### src/rtl/axi4_thread_tracker.sv
// axi4_thread_tracker
// Per-master table of open AXI4 threads feeding the crossbar dependence
// checker. Each entry holds an ID, its target slave and an outstanding count.
// The lookup for the current request ID is combinational. Entries are
// allocated when an address is accepted and retired on final responses.
// Optional feature: define AXI4_THREAD_TRACKER_ERR_EN to build the sticky
// trackErr protocol-error flag. Without it, trackErr is tied low.

module axi4_thread_tracker #(
  parameter int NUM_SLAVES_WIDTH = 2,
  parameter int MASTERID_WIDTH   = 4,
  parameter int NUM_THREADS      = 2,
  parameter int OPEN_TRANS_MAX   = 3,
  parameter int OPEN_TRANS_WIDTH = 2
) (
  input  logic                        sysClk,
  input  logic                        sysReset,
  input  logic [MASTERID_WIDTH-1:0]   currTransID,
  input  logic [NUM_SLAVES_WIDTH-1:0] currTransSlaveID,
  input  logic                        openTransInc,
  input  logic                        openTransDec,
  input  logic [MASTERID_WIDTH-1:0]   decTransID,
  output logic                        threadAvail,
  output logic                        threadValid,
  output logic [OPEN_TRANS_WIDTH-1:0] threadCount,
  output logic [NUM_SLAVES_WIDTH-1:0] threadSlaveID,
  output logic                        allIdle,
  output logic                        trackErr
);

  localparam logic [OPEN_TRANS_WIDTH-1:0] CNT_MAX = OPEN_TRANS_WIDTH'(OPEN_TRANS_MAX);
  localparam logic [OPEN_TRANS_WIDTH-1:0] CNT_ONE = OPEN_TRANS_WIDTH'(1);

  typedef struct packed {
    logic                        valid;
    logic [MASTERID_WIDTH-1:0]   id;
    logic [NUM_SLAVES_WIDTH-1:0] slave;
    logic [OPEN_TRANS_WIDTH-1:0] cnt;
  } entryT;

  entryT entryQ [NUM_THREADS];
  entryT entryD [NUM_THREADS];

  logic [NUM_THREADS-1:0] curMatch;
  logic [NUM_THREADS-1:0] decMatch;
  logic [NUM_THREADS-1:0] incHitVec;
  logic [NUM_THREADS-1:0] decHitVec;
  logic [NUM_THREADS-1:0] allocSel;
  logic                   anyCurMatch;
  logic                   anyDecMatch;
  logic                   anyFree;
  logic                   allocInc;

  // Match both the request ID and the completing ID against valid entries.
  always_comb begin
    for (int i = 0; i < NUM_THREADS; i++) begin
      curMatch[i] = entryQ[i].valid && (entryQ[i].id == currTransID);
      decMatch[i] = entryQ[i].valid && (entryQ[i].id == decTransID);
    end
  end

  assign anyCurMatch = |curMatch;
  assign anyDecMatch = |decMatch;
  assign incHitVec   = openTransInc ? curMatch : '0;
  assign decHitVec   = openTransDec ? decMatch : '0;

  // Pick the lowest-index free entry, using free status before the edge so a
  // slot released by a same-cycle Dec is never handed to the Inc.
  always_comb begin
    // NOTE: every combinational output gets a default first so no path leaves it unassigned (no latch).
    allocSel = '0;
    anyFree  = 1'b0;
    for (int i = 0; i < NUM_THREADS; i++) begin
      if (!entryQ[i].valid && !anyFree) begin
        allocSel[i] = 1'b1;
        anyFree     = 1'b1;
      end
    end
  end

  assign allocInc = openTransInc && !anyCurMatch && anyFree;

  // Compute the next table state from Inc, Dec and allocation.
  always_comb begin
    entryD = entryQ;
    for (int i = 0; i < NUM_THREADS; i++) begin
      if (incHitVec[i] && decHitVec[i]) begin
        // Same entry gains and loses one: count and valid unchanged.
        entryD[i] = entryQ[i];
      end else if (incHitVec[i]) begin
        if (entryQ[i].cnt != CNT_MAX) begin
          entryD[i].cnt = entryQ[i].cnt + CNT_ONE;
        end
      end else if (decHitVec[i]) begin
        entryD[i].cnt = entryQ[i].cnt - CNT_ONE;
        if (entryQ[i].cnt == CNT_ONE) begin
          entryD[i].valid = 1'b0;
        end
      end else if (allocInc && allocSel[i]) begin
        entryD[i].valid = 1'b1;
        entryD[i].id    = currTransID;
        entryD[i].slave = currTransSlaveID;
        entryD[i].cnt   = CNT_ONE;
      end
    end
  end

  // Table register; reset clears the whole table asynchronously.
  always_ff @(posedge sysClk or negedge sysReset) begin
    if (!sysReset) begin
      // NOTE: the table is small and flop-based, so every field is reset; id/slave are reset only to keep outputs deterministic.
      for (int i = 0; i < NUM_THREADS; i++) begin
        entryQ[i] <= '0;
      end
    end else begin
      // NOTE: sequential state uses non-blocking assignments so all flops update together at the edge.
      for (int i = 0; i < NUM_THREADS; i++) begin
        entryQ[i] <= entryD[i];
      end
    end
  end

  // Combinational lookup results and occupancy flags.
  always_comb begin
    threadCount   = '0;
    threadSlaveID = '0;
    threadAvail   = 1'b0;
    allIdle       = 1'b1;
    for (int i = 0; i < NUM_THREADS; i++) begin
      if (curMatch[i]) begin
        threadCount   = threadCount | entryQ[i].cnt;
        threadSlaveID = threadSlaveID | entryQ[i].slave;
      end
      threadAvail = threadAvail | ~entryQ[i].valid;
      allIdle     = allIdle & ~entryQ[i].valid;
    end
  end

  assign threadValid = anyCurMatch;

`ifdef AXI4_THREAD_TRACKER_ERR_EN
  logic errEvent;
  logic trackErrQ;

  // Flag full-table allocation, increment past max, and unmatched decrement.
  always_comb begin
    errEvent = 1'b0;
    if (openTransInc && !anyCurMatch && !anyFree) begin
      errEvent = 1'b1;
    end
    if (openTransInc && anyCurMatch && (threadCount == CNT_MAX) &&
        !(|(incHitVec & decHitVec))) begin
      errEvent = 1'b1;
    end
    if (openTransDec && !anyDecMatch) begin
      errEvent = 1'b1;
    end
  end

  // Sticky error flag, cleared only by reset.
  always_ff @(posedge sysClk or negedge sysReset) begin
    if (!sysReset) begin
      trackErrQ <= 1'b0;
    end else begin
      trackErrQ <= trackErrQ | errEvent;
    end
  end

  assign trackErr = trackErrQ;
`else
  assign trackErr = 1'b0;
`endif

endmodule

### config.mk
export PLATFORM = asap7
export DESIGN_NAME = axi4_thread_tracker
export DESIGN_NICKNAME = d
export VERILOG_FILES = /design/src/rtl/axi4_thread_tracker.sv
export SDC_FILE = /design/constraint.sdc
export NUM_CORES = 1
export LEC_CHECK = 0
export BUFFER_PORTS_ARGS = -buffer_cell BUFx2_ASAP7_75t_R
export CORE_ASPECT_RATIO = 1.5
export CORE_MARGIN = 3
export CORE_UTILIZATION = 55
export CORNER = TC
export DETAILED_ROUTE_END_ITERATION = 12
export HOLD_SLACK_MARGIN = 3.0
export PLACE_DENSITY = 0.86
export SLEW_MARGIN = 10
export SYNTH_ARGS = -nofsm -noshare
export SYNTH_HDL_FRONTEND = slang
export SYNTH_SLANG_ARGS = --single-unit
export TNS_END_PERCENT = 1
### constraint.sdc
# times in ps, capacitances in fF
create_clock -name sysClk -period 330 [get_ports sysClk]
set_input_delay 16.5 -clock sysClk [delete_from_list [all_inputs] [get_ports sysClk]]
set_output_delay 16.5 -clock sysClk [all_outputs]
set_load 1 [all_outputs]
==> results.py, run 1 <==
metrics = {
    "grt": {
        "grt.overflow.total": 0,
        "grt_first_pass_wirelength_um": 564,
        "use_m2_pct": 5.698,
        "grt.busiest_layer": "M3",
        "gr-usage-m4_pct": 1.877,
        "grt_pass1_vias": 1220,
        "grt_max_degree": 19,
        "grt_util_m3_pct": 6.552,
        "track_usage_pct": 3.187,
    },
    "sta": {
        "maxSlewHeadroom_pct": 64.33,
        "final.setup.worst_slack_ps": 13.33,
        "period_share_pct": 95.96,
        "slew_viol_final": 0,
        "whs_ps": 3.956,
        "finalClockSkew_ps": 4.098,
        "fmax_mhz": 3158,
        "period_needed_ps": 316.7,
        "worstMarginPinSlew_ps": 114.2,
        "hold_viol_final": 0,
        "rsz0062_at_grt": "no",
        "setup_tns_ps": 0,
        "finalSetupViolCount": 0,
    },
    "cells_and_area": {
        "drive_gt1_share_pct": 34.34,
        "nNetsFinal": 181,
        "area_delta_synth_final_pct": 22.60,
        "largestRegisters": "entryQ (18)",
        "fillers": 168,
        "num_antenna_cells": 0,
        "final_common_cell": "BUFx2",
        "regMostFlops": "entryQ",
        "instances_no_fill": 214,
        "largest_reg_flops": 18,
        "final_area_um2": 21.75,
        "layout_common_cells": "BUFx2, DFFASRHQNx1, TIEHIx1",
    },
    "critical_path": {
        "required_ps": 314,
        "rr_startpoint": "entryQ[6]",
        "worst-path-max-fanout": 6,
        "r2r-end": "entryQ[13]",
        "crit_arrival_ps": 300,
        "end_kind": "primary output",
        "r2r_slack_ps": 26,
        "crit_type": "reg2out",
        "reg2reg_depth": 5,
        "critPathLaunchType": "register",
    },
    "min_path": {
        "hold-path-endpoint": "entryQ[2]",
        "hold_path_class": "in2reg",
        "holdPathStages": 3,
        "hp-start": "currTransSlaveID[0]",
    },
    "routing": {
        "route.detailed.wl_per_inst_um": 1.664,
        "via_count": 1241,
        "finalWirelength_um": 356,
        "drtIter0Drc": 38,
        "route.detailed.drc": 0,
        "avgViaCountPerCell": 5.799,
        "antenna_left": 0,
        "drt_pass1_iterations": 4,
    },
    "floorplanning": {
        "io_pins": 22,
        "die_h_um": 12.96,
        "core_um2": 29.74,
        "rows": 24,
        "die_x_um": 10.64,
        "start_util_pct": 59.66,
        "dieArea_um2": 137.8,
    },
    "power": {
        "powerDensity_mw_per_mm2": 16930,
        "p_leak_nw": 14.57,
        "peakVddDrop_mv": 5.184,
    },
    "placement": {
        "numPortBuffers": 20,
        "place_ws_ps": 32.05,
        "dp.cells": 201,
        "place_area_um2": 20.70,
        "gp_congestion": 0.4899,
        "place_hpwl_um": 294.7,
    },
    "job": {
        "cap_violations": 0,
    },
    "cts": {
        "clk_pin_slew_ps": 33,
        "ctsRootBufferMaster": "BUFx2",
        "htreeDepth": 1,
        "cts_sinks": 18,
        "cts_tree": "built",
        "clockBufferDepth": 2,
        "post_cts_resize_count": 0,
        "cts_buffers": 3,
        "clock_latency_ps": 46,
    },
    "yosys": {
        "synth_ff_type": "DFFASRHQNx1",
        "synth_area_um2": 17.74,
        "yosys.cell_types.count": 32,
        "syn_inst": 121,
        "syn_avg_cell_area_um2": 0.1466,
        "seq_area_frac_synth_pct": 38.46,
        "yosys_warnings": 1,
        "synthArstFlopShare_pct": 100.0,
        "ys_ff_latch": 18,
    },
    "outcome": {
        "status": "finished clean",
    },
}
[power breakdown]
part	internal [mW]	switching [mW]
sequential	0.111	0.0488
combinational	0.0986	0.0700
clock	0.0195	0.0208
total	0.229	0.140
[cell type report]
type | count | area [um^2] | area share [%]
Clock buffer | 4 | 0.3937 | 1.810
Inverter | 8 | 0.3499 | 1.609
Multi-Input combinational cell | 86 | 9.667 | 44.44
Sequential cell | 18 | 6.823 | 31.37
Tap cell | 48 | 1.400 | 6.434
Tie cell | 19 | 0.8311 | 3.820
Timing Repair Buffer | 31 | 2.289 | 10.52
[synth_stat cells (all sizes together), types with 2 or more instances]
cell type,n,area [um^2]
DFFASRHQN,18,6.823
NOR2,17,1.487
AO21,16,1.458
XNOR2,9,1.545
INV,8,0.3499
BUF,7,0.8165
AND3,6,0.5249
OAI22,5,0.7290
AND2,4,0.3499
OR3,4,0.3645
XOR2,4,0.6415
AOI211,2,0.3499
AOI21,2,0.2333
NAND2,2,0.1750
OA21,2,0.2041
OR2,2,0.1750
OR4,2,0.2041
OR5,2,0.2333
[cells by family (layout without fill, tap and decap cells)]
kind of cell           Yosys count  after routing  synth area share (%)
AND/OR/NAND/NOR                 42             42                 22.27
AO/OA/AOI/OAI                   31             31                 19.88
flip-flops                      18             18                 38.46
buffers and inverters           15             43                 6.574
XOR/XNOR                        13             13                 12.33
other                            2             19                0.4930
[how the worst max path moves through the flow]
stage	from	end
after floorplan	entryQ[15]	entryQ[4]
after global placement	entryQ[6]	entryQ[11]
after detailed placement	entryQ[4]	entryQ[13]
after CTS	entryQ[6]	threadSlaveID[1]
after global routing	entryQ[6]	threadSlaveID[0]
final	entryQ[6]	threadSlaveID[0]
[worst max-delay path, stage by stage (launching register included)]
cell,delay (ps)
DFFASRHQNx1,80
XNOR2x1,28
OR5x1,70
BUFx3,37
OAI22x1,14
BUFx2,23
[timing repair]
action                    in CTS  in global routing
hold buffers                   8                  1
setup buffers                  0                  0
hold endpoints to repair      30                  1
[through the flow]
stage               util [%]  total power [mW]
global route           73.14            0.3819
detailed placement     69.61            0.3293
CTS                    72.89            0.3690
global placement       69.61            0.3234
floorplan                  -            0.3041
finish                 73.14            0.3683
[per-layer routing]
layer	wire length (um)	vias up	share of wire [%]
M3	177	71	50
M6	0	0	0
M7	0	-	0
M5	18	0	5.1
M4	45	11	13
M1	-	476	-
M2	114	683	32
Power figures use the tool's default switching activity.
==> inputs of run 2 (changes only) <==
CORE_MARGIN = default   (was 3)
==> run 2 against run 1 <==
Sequential share of layout area is essentially flat. Die area shrank 57%. Core utilization shrank 3.0 points. Clock power hardly changed. Critical path type unchanged.
==> results.py, run 2 (synthesized netlist as in run 1, its figures left out) <==
metrics = {
    "critical_path": {
        "end_kind": "primary output",
        "critPathLaunchType": "register",
        "cpPeakStageDelay_ps": 80,
        "worst-path-max-fanout": 5,
        "crit_type": "reg2out",
        "slowest_stage": "DFFASRHQNx1",
        "reg2reg_depth": 5,
        "required_ps": 314,
        "crit_arrival_ps": 297,
        "worstPathCellList": "XNOR2x2, OR5x1, BUFx3, OAI22x1, BUFx2",
    },
    "cts": {
        "cts_sinks": 18,
        "ctsRootBufferMaster": "BUFx2",
        "cts_buffers": 3,
        "cts_hold_buf": 8,
        "clockBufferDepth": 2,
        "htreeDepth": 1,
        "clock_latency_ps": 46,
        "clk_pin_slew_ps": 33,
        "cts_setup_buffers": 0,
        "post_cts_resize_count": 0,
        "cts_tree": "built",
    },
    "floorplanning": {
        "rows": 25,
        "start_util_pct": 57.27,
        "io_pins": 22,
        "core_um2": 30.98,
        "die_h_um": 8.956,
        "dieArea_um2": 59.44,
        "die_x_um": 6.637,
    },
    "placement": {
        "place_hpwl_um": 266,
        "place_ws_ps": 40.89,
        "dp.cells": 203,
        "numPortBuffers": 20,
        "gp_congestion": 0.5004,
    },
    "routing": {
        "route.detailed.drc": 0,
        "drt_pass1_iterations": 2,
        "avgViaCountPerCell": 5.865,
        "antenna_left": 0,
        "finalWirelength_um": 332,
        "drtIter0Drc": 13,
        "via_count": 1261,
        "route.detailed.wl_per_inst_um": 1.544,
    },
    "cells_and_area": {
        "num_antenna_cells": 0,
        "regMostFlops": "entryQ",
        "nNetsFinal": 180,
        "instances_no_fill": 215,
        "post-route-util_pct": 70.16,
        "drive_gt1_share_pct": 33.94,
        "area_delta_synth_final_pct": 22.51,
        "layout_common_cells": "BUFx2, DFFASRHQNx1, TIEHIx1",
        "largestRegisters": "entryQ (18)",
        "largest_reg_flops": 18,
        "final_common_cell": "BUFx2",
    },
    "sta": {
        "setup_tns_ps": 0,
        "period_share_pct": 95.07,
        "rsz0062_at_grt": "no",
        "hold_viol_final": 0,
        "final.setup.worst_slack_ps": 16.27,
        "finalSetupViolCount": 0,
        "fmax_mhz": 3187,
        "worstMarginPinSlew_ps": 113.4,
        "whs_ps": 4.576,
        "slew_viol_final": 0,
        "period_needed_ps": 313.7,
        "finalClockSkew_ps": 4.451,
        "maxSlewHeadroom_pct": 64.57,
    },
    "grt": {
        "track_usage_pct": 7.313,
        "grt.overflow.total": 0,
        "grt_pass1_vias": 1250,
        "grt_first_pass_wirelength_um": 547,
        "grt_max_degree": 19,
    },
    "power": {
        "power_switching_mw": 0.1405,
        "netSwitchingFraction_pct": 38.07,
        "peakVddDrop_mv": 6.251,
        "pwr-share-comb_pct": 45.8,
        "power_frac_clock_pct": 10.9,
        "powerDensity_mw_per_mm2": 16980,
        "p_leak_nw": 14.50,
        "intPower_mw": 0.2286,
        "seq_power_share_pct": 43.3,
    },
    "outcome": {
        "status": "finished clean",
    },
    "min_path": {
        "hold_path_class": "in2async",
    },
    "job": {
        "cap_violations": 0,
    },
}
## run 2: cell types whose count changed in the layout (fill, tap and decap cells not counted), sizes merged
cell,previous run,this run
BUF,35,34
## run 2: power groups by stage
stage / logic [mW] / registers [mW] / clock network (mW)
2_1_floorplan: 0.152 / 0.152 / 0
3_3_place_gp: 0.163 / 0.160 / 0
3_5_place_dp: 0.167 / 0.162 / 0
4_1_cts: 0.169 / 0.160 / 0.0402
5_1_grt: 0.176 / 0.163 / 0.0415
6_report: 0.169 / 0.160 / 0.0401
## run 2: worst paths after layout
path	endpoint	from	slack, ps
worst max-delay path	threadSlaveID[1]	entryQ[15]	16
max in group asynchronous	entryQ[5]	sysReset	299
worst min register to register	entryQ[8]	entryQ[8]	71
worst max register to register	entryQ[0]	entryQ[15]	35
worst min-delay path	entryQ[4]	sysReset	5
min in group sysClk	entryQ[3]	currTransSlaveID[1]	6
## run 2: critical path, delay by kind of cell (launching register included)
kind / cells / cell delay (ps)
DFF: 1 / 80
buffers and inverters: 2 / 56
AOI/OAI and AO/OA: 1 / 16
xor gates and xnor gates: 1 / 43
and+or+nand+nor: 1 / 54
## run 2: routing by layer
metal	vias to the layer above	wire, um	GRT usage, %
M1	471	-	-
M2	707	100	13.55
M3	66	197	17.25
M4	17	22	2.036
M5	0	11	2.229
M6	0	0	0
M7	-	0	0
## run 2: metrics by stage
step	total power, mW	cell area (um^2)
after floorplan	0.3041	18.49
after global placement	0.3228	20.76
after detailed placement	0.3290	20.76
after CTS	0.3689	21.74
after global routing	0.3802	21.74
final	0.3691	21.74
## run 2: cell type report
type,count,area [um^2]
Multi-Input combinational cell,86,9.667
Clock buffer,4,0.3937
Inverter,8,0.3499
Timing Repair Buffer,30,2.216
Tie cell,19,0.8311
Fill cell,167,9.244
Sequential cell,18,6.823
Tap cell,50,1.458
